**src/rtl/rec0101_table_scanner.sv**
```systemverilog
// Truth-table scanner: sweeps {x,y,w,z} through an external 4-input block, captures s_in
// per vector and compares against EXPECTED. Optional macro: SCAN_STOP_ON_ERR_EN (early exit).
//
// state  | meaning
// IDLE   | vec parked at 0, results held, waiting for start
// WAIT   | vector driven, settle counter running down
// SAMPLE | capture s_in for current vec, update mismatch bookkeeping
// DONE   | one-cycle wrap-up: pulse done, resolve pass, park vec
module rec0101_table_scanner #(
    parameter logic [15:0] EXPECTED      = 16'h7310,
    parameter int unsigned SETTLE_CYCLES = 1
) (
    input  logic        clk,
    input  logic        reset,
    input  logic        start,
    output logic [3:0]  vec,
    input  logic        s_in,
    output logic        busy,
    output logic        done,
    output logic        pass,
    output logic [15:0] table_out,
    output logic [4:0]  mismatch_cnt,
    output logic [3:0]  first_err,
    output logic        first_err_vld
);

    localparam logic [3:0] SETTLE = 4'(SETTLE_CYCLES);

    typedef enum logic [1:0] {
        IDLE   = 2'd0,
        WAIT   = 2'd1,
        SAMPLE = 2'd2,
        DONE   = 2'd3
    } state_t;

    state_t      state_q, state_d;
    logic [3:0]  cnt_q, cnt_d;
    logic [3:0]  vec_d;
    logic [15:0] tbl_d;
    logic [4:0]  mc_d;
    logic [3:0]  fe_d;
    logic        fev_d;
    logic        pass_d;
    logic        done_d;
    logic        mism;

    assign mism = (s_in != EXPECTED[vec]);
    assign busy = (state_q != IDLE);

    always_ff @(posedge clk) begin
        if (reset) begin
            state_q       <= IDLE;
            cnt_q         <= '0;
            vec           <= '0;
            table_out     <= '0;
            mismatch_cnt  <= '0;
            first_err     <= '0;
            first_err_vld <= 1'b0;
            pass          <= 1'b0;
            done          <= 1'b0;
        end else begin
            state_q       <= state_d;
            cnt_q         <= cnt_d;
            vec           <= vec_d;
            table_out     <= tbl_d;
            mismatch_cnt  <= mc_d;
            first_err     <= fe_d;
            first_err_vld <= fev_d;
            pass          <= pass_d;
            done          <= done_d;
        end
    end

    always_comb begin
        state_d = state_q;
        cnt_d   = cnt_q;
        vec_d   = vec;
        tbl_d   = table_out;
        mc_d    = mismatch_cnt;
        fe_d    = first_err;
        fev_d   = first_err_vld;
        pass_d  = pass;
        done_d  = 1'b0;

        case (state_q)
            IDLE: begin
                vec_d = '0;
                if (start) begin
                    tbl_d   = '0;
                    mc_d    = '0;
                    fe_d    = '0;
                    fev_d   = 1'b0;
                    pass_d  = 1'b0;
                    cnt_d   = SETTLE;
                    state_d = WAIT;
                end
            end
            WAIT: begin
                cnt_d = cnt_q - 4'd1;
                if (cnt_q == 4'd1) begin
                    state_d = SAMPLE;
                end
            end
            SAMPLE: begin
                tbl_d[vec] = s_in;
                if (mism) begin
                    mc_d = mismatch_cnt + 5'd1;
                    if (!first_err_vld) begin
                        fe_d  = vec;
                        fev_d = 1'b1;
                    end
                end
`ifdef SCAN_STOP_ON_ERR_EN
                if (mism || vec == 4'd15) begin
                    state_d = DONE;
                end else begin
                    vec_d   = vec + 4'd1;
                    cnt_d   = SETTLE;
                    state_d = WAIT;
                end
`else
                if (vec == 4'd15) begin
                    state_d = DONE;
                end else begin
                    vec_d   = vec + 4'd1;
                    cnt_d   = SETTLE;
                    state_d = WAIT;
                end
`endif
            end
            DONE: begin
                // mismatch_cnt is already final here: the last SAMPLE update has landed
                done_d  = 1'b1;
                pass_d  = (mismatch_cnt == 5'd0);
                vec_d   = '0;
                state_d = IDLE;
            end
            default: state_d = IDLE;
        endcase
    end

endmodule

```
**config.mk**
```make
export PLATFORM = ihp-sg13g2
export DESIGN_NAME = rec0101_table_scanner
export DESIGN_NICKNAME = d
export VERILOG_FILES = /design/src/rtl/rec0101_table_scanner.sv
export SDC_FILE = /design/constraint.sdc
export NUM_CORES = 1
export LEC_CHECK = 0
export BUFFER_PORTS_ARGS = -buffer_cell sg13g2_buf_1
export CAP_MARGIN = 5
export CORE_UTILIZATION = 40
export CTS_BUF_LIST = sg13g2_buf_16
export DETAILED_ROUTE_END_ITERATION = 16
export GPL_TIMING_DRIVEN = 0
export PLACE_DENSITY_LB_ADDON = 0.1
export SETUP_SLACK_MARGIN = 0.2
export SKIP_CTS_REPAIR_TIMING = 1
export SLEW_MARGIN = 5
export SYNTH_ARGS = -nofsm -noshare
export SYNTH_HDL_FRONTEND = slang
export SYNTH_SLANG_ARGS = --single-unit
```
**constraint.sdc**
```tcl
create_clock -name clk -period 2.6 [get_ports clk]
set_clock_uncertainty 0.1 [all_clocks]
set_input_delay 0.39 -clock clk [delete_from_list [all_inputs] [get_ports clk]]
set_output_delay 0.39 -clock clk [all_outputs]
set_load 0.01 [all_outputs]
```
==> impl_metrics.ini, run 1 <==
[run_status]
status = finished clean

[pwr]
total_power_mw = 1.66
powerDensity_mw_per_mm2 = 335
clkPwrFrac = 0.427
pwr-share-seq = 0.506
p_switching_uw = 291
ir_worst_vdd_mv = 13.8
p_int_mw = 1.37
combPwrFrac = 0.067
swShare = 0.175
p_leak_nw = 290

[clocking]
cts_buffers = 9
root_buffer = buf_16
htree_levels = 3
max-clock-path-buffers = 2
insertion_delay_ps = 160
clock-sinks = 39
cts_tree = built
clk_transition_reported_paths_ps = 20

[drt]
drt_pass1_iterations = 4
wl_per_cell_um = 23.2
vias = 1990
drt_iter0_markers = 117
detail-route-antenna-nets = 0
route.detailed.drc = 0
viasPerCell = 5.67
drt-total-wl_mm = 8.13

[logic_synthesis]
synthCells = 253
ys_types = 30
synth_ff_type = dfrbpq_1
synth_area_mm2 = 0.00391
ys_ff_latch = 39
ys_seq_area_frac = 0.489
yosysWarningCount = 1
syn_area_per_cell_um2 = 15.4

[floorplanning]
fp-row-count = 25
dieArea_mm2 = 0.0179
fp.dieW_um = 134
core-area_mm2 = 0.00930
initial_core_util = 0.420
tap_cells = 0
dieHeight_um = 134
pin_count = 37

[sta]
fin_crit_ps = 1420
maxSlewHeadroom = 0.874
hold_ws_ps = 194
rsz0062_at_grt = no
finalSetupTns_ps = 0
worstMarginPinSlew_ps = 316
setup_viol = 0
drv_fanout = 0
final_hold_viol_count = 0
max_freq_ghz = 0.706
min_period_over_period = 0.545
drv_slew = 0

[flow_run]
maxCapViolCount = 0

[grt]
overflow = 0
antenna_found_initial = 0
grt_pass1_vias = 2119
grt_max_degree = 9
grt_use_total = 0.0666
grt_pass1_wl_mm = 13.3

[final_layout]
most-common-layout-cells = 62 x buf_1, 39 x dfrbpq_1, 39 x tiehi, 35 x a21oi_1, 23 x nand2_1
layout_commonest_cell = buf_1
num_antenna_cells = 0
final_nets = 356
syn_to_final_growth_pct = 26.9
drive_gt1_frac = 0.0598
n_fill_cell = 560

[critical_path]
cp_slowest_cell = buf_1
required_ps = 2520
path_class = in -> reg
crit_top_cell = buf_1
arrival_ps = 1340
worst-path-max-fanout = 8
startpoint_type = primary input
max_stage_delay_ps = 210
endpoint_kind = register
path_cells = buf_1 -> buf_1 -> inv_1 -> buf_1 -> buf_1 -> o21ai_1 -> nor3_1

[placement]
detailedPlacementHpwl_mm = 6.27
place.gp.congestion = 0.465
port_buffers = 34

[min_path]
hp-class = reg -> reg
## metal layers
metal | routed length (um) | GRT usage
Metal3 | 3560 | 0.105
Metal2 | 4490 | 0.168
Metal5 | 0 | 0
Metal4 | 78 | 0
## stage by stage
stage / std cells / worst slack, ps / utilization / cell area [um^2]
3_5_place_dp: 341 / 1030 / 0.489 / 4550
2_1_floorplan: 291 / 1370 / - / 4180
3_3_place_gp: 325 / 1190 / 0.476 / 4430
5_1_grt: 351 / 1080 / 0.533 / 4960
6_report: 351 / 1180 / 0.533 / 4960
4_1_cts: 351 / 1190 / 0.533 / 4960
## layout make-up
type	count	area, um^2	area share
multi-input combinational	181	1740	0.351
clock inverter	1	5.44	0.00110
inverter	13	70.8	0.0143
clock buffer	9	408	0.0823
buffer	19	176	0.0355
sequential	39	1910	0.385
tie	39	283	0.0571
timing repair buffer	50	363	0.0732
## cells in the mapped netlist (2+ instances only)
| master | n | area, um^2 |
|---|---|---|
| nand2_1 | 23 | 167 |
| nor2_1 | 9 | 65.3 |
| nand4_1 | 9 | 98.0 |
| buf_2 | 4 | 36.3 |
| xnor2_1 | 2 | 29.0 |
| nand3_1 | 22 | 200 |
| dfrbpq_1 | 39 | 1910 |
| buf_4 | 2 | 29.0 |
| a21o_1 | 2 | 25.4 |
| a21oi_1 | 35 | 318 |
| a22oi_1 | 2 | 21.7 |
| inv_1 | 13 | 70.8 |
| nor2b_2 | 2 | 25.4 |
| nor2b_1 | 3 | 27.2 |
| buf_1 | 12 | 87.1 |
| nor4_1 | 8 | 87.1 |
| nand3b_1 | 6 | 76.2 |
| and2_1 | 8 | 72.6 |
| a221oi_1 | 4 | 58.1 |
| nand2b_1 | 3 | 27.2 |
| o21ai_1 | 20 | 181 |
| mux2_1 | 4 | 72.6 |
| nor3_1 | 14 | 127 |
## worst max-delay path, delay by kind of cell
family,cells,cell delay (ps)
buffers and inverters,5,780
AND/OR/NAND/NOR,1,100
AO/OA/AOI/OAI,1,80
## power groups by stage
stage / Clock [mW] / Combinational, mW / Sequential, mW
finish: 0.710 / 0.112 / 0.841
global route: 0.743 / 0.128 / 0.842
CTS: 0.721 / 0.112 / 0.841
detailed placement: 0 / 0.111 / 0.847
global placement: 0 / 0.103 / 0.847
floorplan: 0 / 0.0780 / 0.845
## logic make-up (layout without fill, tap and decap cells)
logic type                after synthesis  after routing  synth area share
and+or+nand+nor                       112            112             0.266
AOI/OAI and AO/OA                      63             63             0.155
DFF                                    39             39             0.489
buffers and inverters                  32             92            0.0631
muxes                                   4              4            0.0186
xor gates and xnor gates                2              2           0.00743
other                                   1             39           0.00186
## sequential cells by signal (all words and copies together), names as in the netlist, named ones only
signal,cells
pass,1
done,1
first_err,4
table_out,16
vec,4
mismatch_cnt,5
first_err_vld,1
state_q,2
cnt_q,4
## worst paths after layout
path                start            to  slack, ps  cells past startpoint
max                 reset          pass       1180                      7
min          table_out[6]  table_out[6]        190                      2
max reg2reg    state_q[0]  table_out[7]       1210                      8
min reg2reg  table_out[6]  table_out[6]        190                      2
No activity file was read; power rests on OpenSTA's default activity.
==> inputs of run 2 (changes only) <==
==> constraint.sdc (replaced) <==
create_clock -name clk -period 1.4 [get_ports clk]
set_clock_uncertainty 0.1 [all_clocks]
set_input_delay 0.21 -clock clk [delete_from_list [all_inputs] [get_ports clk]]
set_output_delay 0.21 -clock clk [all_outputs]
set_load 0.01 [all_outputs]
==> run 2 against run 1 <==
Effect of this change: first-iteration DRC count increased by 6.8%; clock power is 86% higher; die area unchanged; final area increased by 6.5%; global-route usage unchanged; non-clock buffer count grew 15; largest cell class unchanged; register-to-register slack got worse by 980 ps.
==> impl_metrics.ini, run 2 (synthesis results as in run 1) <==
[run_status]
status = finished clean

[sta]
rsz0062_at_grt = yes
fin_crit_ps = 1170
finalSetupTns_ps = 0
final_hold_viol_count = 0
max_freq_ghz = 0.853
min_period_over_period = 0.837
drv_slew = 0
hold_ws_ps = 139
worstMarginPinSlew_ps = 350
maxSlewHeadroom = 0.861
worst_slack_ps = 228
drv_fanout = 0
setup_viol = 0

[drt]
route.detailed.drc = 0
wl_per_cell_um = 23.2
detail-route-antenna-nets = 0
drt_iter0_markers = 125
viasPerCell = 5.63
vias = 2060
drt_pass1_iterations = 6
drt-total-wl_mm = 8.51

[floorplanning]
tap_cells = 0
pin_count = 37
fp.dieW_um = 134
fp-row-count = 25
core-area_mm2 = 0.00930
dieHeight_um = 134
dieArea_mm2 = 0.0179
initial_core_util = 0.420

[critical_path]
worstRegToRegCells = 7
endpoint_kind = register
cp-startpoint = state_q[0]
required_ps = 1330
r2r-start = state_q[0]
worst-path-max-fanout = 8
endpoint = mismatch_cnt[4]
reg2reg_to = mismatch_cnt[4]
path_class = reg -> reg
arrival_ps = 1100
regToRegSetupSlack_ps = 230
startpoint_type = register

[pwr]
combPwrFrac = 0.080
swShare = 0.175
pwr-share-seq = 0.500
powerDensity_mw_per_mm2 = 593
clkPwrFrac = 0.420
p_int_mw = 2.58
p_leak_nw = 277
p_switching_uw = 548
ir_worst_vdd_mv = 26.0

[clocking]
clock-sinks = 39
htree_levels = 3
root_buffer = buf_16
max-clock-path-buffers = 2
cts_tree = built
clk_transition_reported_paths_ps = 20
cts_buffers = 9
insertion_delay_ps = 160

[min_path]
hp-class = in -> reg
hold_depth = 2

[final_layout]
most-common-layout-cells = 62 x buf_1, 39 x tiehi, 37 x dfrbpq_1, 34 x a21oi_1
layout_commonest_cell = buf_1
largest_register_ff_count = 16
drive_gt1_frac = 0.134
final_nets = 371
syn_to_final_growth_pct = 35.1
n_fill_cell = 539
final_area_mm2 = 0.00528
top_regs = table_out: 16 flops, mismatch_cnt: 5 flops
final_cells = 366
num_antenna_cells = 0
largest_register = table_out

[grt]
grt_use_total = 0.0666
grt_max_degree = 9
grt_pass1_vias = 2119
overflow = 0
antenna_found_initial = 0
grt_pass1_wl_mm = 13.3

[placement]
port_buffers = 34
placed_cell_area_mm2 = 0.00455
place.gp.congestion = 0.465
place_ws_ps = 6.23
detailedPlacementHpwl_mm = 6.27
place_inst = 341

[flow_run]
maxCapViolCount = 0
## run 2: cell types whose count changed in the layout (fill, tap and decap cells not counted), sizes merged
| cell | previous run | this run |
|---|---|---|
| buf | 78 | 93 |
## run 2: through the flow
step,power [mW],util
CTS,3.11,0.533
global placement,1.76,0.476
global route,3.23,0.568
detailed placement,1.78,0.489
floorplan,1.71,-
finish,3.13,0.568
## run 2: worst min path at each step
stage / endpoint / slack, ps / from
2_1_floorplan: cnt_q[3] / 180 / cnt_q[3]
3_3_place_gp: first_err[1] / 190 / first_err[1]
3_5_place_dp: first_err[0] / 190 / first_err[0]
4_1_cts: vec[1] / 120 / reset
5_1_grt: vec[1] / 130 / reset
6_report: vec[1] / 140 / reset
## run 2: power groups by stage
stage | sequential (mW) | clock [mW] | combinational (mW)
after global routing | 1.57 | 1.38 | 0.279
after detailed placement | 1.57 | 0 | 0.206
after CTS | 1.56 | 1.34 | 0.207
after floorplan | 1.57 | 0 | 0.145
final | 1.57 | 1.32 | 0.250
after global placement | 1.57 | 0 | 0.191
## run 2: worst max-delay path: stages, from the launching register on
cell      delay [ps]
dfrbpq_2         200
buf_8             90
buf_8             80
nand2b_2         160
buf_2            120
nor4_2           150
a21oi_2           60
a21oi_1           90
## run 2: per-layer routing
metal | GRT usage | wire [um]
Metal2 | 0.168 | 4640
Metal4 | 0 | 190
Metal3 | 0.105 | 3680
Metal5 | 0 | 0
## run 2: layout make-up
class	instances	area, um^2	area share
Clock buffer	9	408	0.0773
Clock inverter	1	5.44	0.00103
Sequential cell	39	1910	0.362
Buffer	19	198	0.0374
Tie cell	39	283	0.0536
Multi-Input combinational cell	181	1810	0.344
Timing Repair Buffer	65	586	0.111
Inverter	13	72.6	0.0137
==> inputs of run 3 (changes only) <==
--- a/config.mk
+++ b/config.mk
@@ -5,6 +5,7 @@
 export SDC_FILE = /design/constraint.sdc
 export NUM_CORES = 1
 export LEC_CHECK = 0
+export ABC_AREA = 1
 export BUFFER_PORTS_ARGS = -buffer_cell sg13g2_buf_1
 export CAP_MARGIN = 5
 export CORE_UTILIZATION = 40
==> constraint.sdc (replaced) <==
create_clock -name clk -period 0.95 [get_ports clk]
set_clock_uncertainty 0.1 [all_clocks]
set_input_delay 0.1425 -clock clk [delete_from_list [all_inputs] [get_ports clk]]
set_output_delay 0.1425 -clock clk [all_outputs]
set_load 0.01 [all_outputs]
==> run 3 against run 2 <==
Effect of this change: the flow now finishes with violations (negative setup slack); flip-flop and latch count did not move; non-clock buffer count rose by 3; final area rose by 2.6%; count of clock-buffer cells in the layout did not move; critical path depth rose by 2; routed wire length fell by 9.8%; register-to-register slack got worse by 530 ps; worst hold slack got worse by 47 ps; worst setup slack got worse by 530 ps; via count fell by 8.7%; fmax fell by 6.3%; total power rose by 48%; critical path type unchanged; critical endpoint is now cnt_q[1].
==> impl_metrics.ini, run 3 <==
[drt]
drt_pass1_iterations = 4
wl_per_cell_um = 20.8
drt_iter0_markers = 126
route.detailed.drc = 0
vias = 1881
viasPerCell = 5.10
detail-route-antenna-nets = 0
drt-total-wl_mm = 7.67

[logic_synthesis]
yosysMostFrequentCell = dfrbpq_1
ys_ff_latch = 39
ys_types = 27
synth_top_cell_by_area = dfrbpq_1
syn_area_per_cell_um2 = 15.4
ys_seq_area_frac = 0.518
synthCells = 240
synth_area_leaders = dfrbpq_1 52%, a21oi_1 8.4%, nand2_1 6.1%
synth_commonest_cells = 39 x dfrbpq_1, 34 x a21oi_1, 31 x nand2_1
synth_area_mm2 = 0.00369
synth_top_area_share = 0.518
synth_ff_type = dfrbpq_1
yosysWarningCount = 1

[sta]
rsz0062_at_grt = yes
min_period_over_period = 1.32
worstMarginPinSlew_ps = 228
maxSlewHeadroom = 0.909
drv_fanout = 0
setup_viol = 36
final_hold_viol_count = 0
finalSetupTns_ps = -4470
fin_crit_ps = 1250
worst_slack_ps = -301
max_freq_ghz = 0.799
drv_slew = 0

[clocking]
max-clock-path-buffers = 2
cts_buffers = 9
root_buffer = buf_16
htree_levels = 3
clk_transition_reported_paths_ps = 20
clock-sinks = 39
cts_tree = built
insertion_delay_ps = 160

[final_layout]
final_nets = 370
layout_commonest_cell = buf_1
largest_register_ff_count = 16
n_fill_cell = 490
final_core_util = 0.600
most-common-layout-cells = 60 x buf_1, 39 x tiehi, 29 x dfrbpq_1, 27 x a21oi_1
largest_register = table_out
drive_gt1_frac = 0.276
syn_to_final_growth_pct = 47.0
top_regs = table_out: 16 flops, mismatch_cnt: 5 flops
num_antenna_cells = 0
final_cells = 369

[grt]
antenna_found_initial = 0
grt_pass1_wl_mm = 11.2
grt_pass1_vias = 1839
overflow = 0
grt_max_degree = 9
grt_use_total = 0.0595

[pwr]
p_leak_nw = 261
powerDensity_mw_per_mm2 = 856
pwr-share-seq = 0.499
p_switching_uw = 781
clkPwrFrac = 0.419
swShare = 0.168
total_power_mw = 4.64
combPwrFrac = 0.082
ir_worst_vdd_mv = 9.34
p_int_mw = 3.86

[floorplanning]
dieArea_mm2 = 0.0172
tap_cells = 0
pin_count = 37
dieHeight_um = 131
core-area_mm2 = 0.00903
fp-row-count = 25
fp.dieW_um = 131
initial_core_util = 0.408

[run_status]
violations = negative setup slack
status = finished, violations left

[critical_path]
arrival_ps = 1190
worst-path-max-fanout = 3
crit_top_cell = buf_16
required_ps = 890
endpoint_kind = register
max_stage_delay_ps = 200
startpoint_type = register
path_class = reg -> reg
cp_slowest_cell = dfrbpq_2
path_cells = buf_16 -> buf_16 -> nand3_1 -> nor2_2 -> buf_1 -> nor3_2 -> o21ai_1 -> nand2_1 -> a21oi_2

[placement]
place_inst = 321
detailedPlacementHpwl_mm = 5.36
port_buffers = 34
place.gp.congestion = 0.469

[flow_run]
maxCapViolCount = 0

[min_path]
hp-class = in -> reg
## run 3: cell types whose count changed after synthesis, moves of 5 or more
cell     change
and2_1       -8
buf_1        -6
inv_1        +8
nand2_1      +8
nand2_2      +5
nand3_1     -15
nand4_1      -8
nor2_1       +9
nor2b_1     +11
nor3_1       +7
o21ai_1      -8
## run 3: routing by layer
metal   track usage  share of wire  routed length [um]
Metal4            0          0.017                 130
Metal5            0              0                   0
Metal3       0.0897           0.41                3160
Metal2        0.157           0.57                4380
## run 3: kinds of logic (layout without fill, tap and decap cells)
kind of cell           Yosys count  count (layout)  synth area share
AND/OR/NAND/NOR                112             112             0.262
AO/OA/AOI/OAI                   52              52             0.133
flip-flops                      39              39             0.518
buffers and inverters           33             124            0.0729
XOR/XNOR                         3               3            0.0118
other                            1              39           0.00197
## run 3: worst paths after layout
kind,from,end,slack [ps],cells after the start
max,vec[0],cnt_q[1],-300,9
min,s_in,table_out[13],90,3
max reg2reg,vec[0],cnt_q[1],-300,9
min reg2reg,table_out[13],table_out[13],190,2
## run 3: metrics by stage
step	hold WS [ps]	setup WS (ps)	cell area (um^2)
floorplan	190	-99.0	4080
global placement	190	-281	4320
detailed placement	190	-435	4390
CTS	80.7	-442	4820
global route	88.8	-380	5420
finish	91.2	-301	5420
## run 3: power groups by stage
stage / registers (mW) / clock network [mW] / logic [mW]
after floorplan: 2.33 / 0 / 0.188
after global placement: 2.33 / 0 / 0.253
after detailed placement: 2.33 / 0 / 0.264
after CTS: 2.31 / 1.98 / 0.265
after global routing: 2.32 / 2.04 / 0.421
final: 2.31 / 1.94 / 0.382
## run 3: area by class of cell
class                           instances  area, um^2  share of cell area
Buffer                                 10         221              0.0409
Clock buffer                            9         408              0.0754
Timing Repair Buffer                   77         695               0.128
Sequential cell                        39        1930               0.356
Inverter                               23         143              0.0265
Multi-Input combinational cell        167        1710               0.316
Clock inverter                          5        27.2             0.00502
Tie cell                               39         283              0.0522
## run 3: worst max-delay path, delay by kind of cell (launching register included)
kind	cells	cell delay, ps
AND/OR/NAND/NOR	4	430
buffers and inverters	3	250
AO/OA/AOI/OAI	2	140
flip-flops	1	200
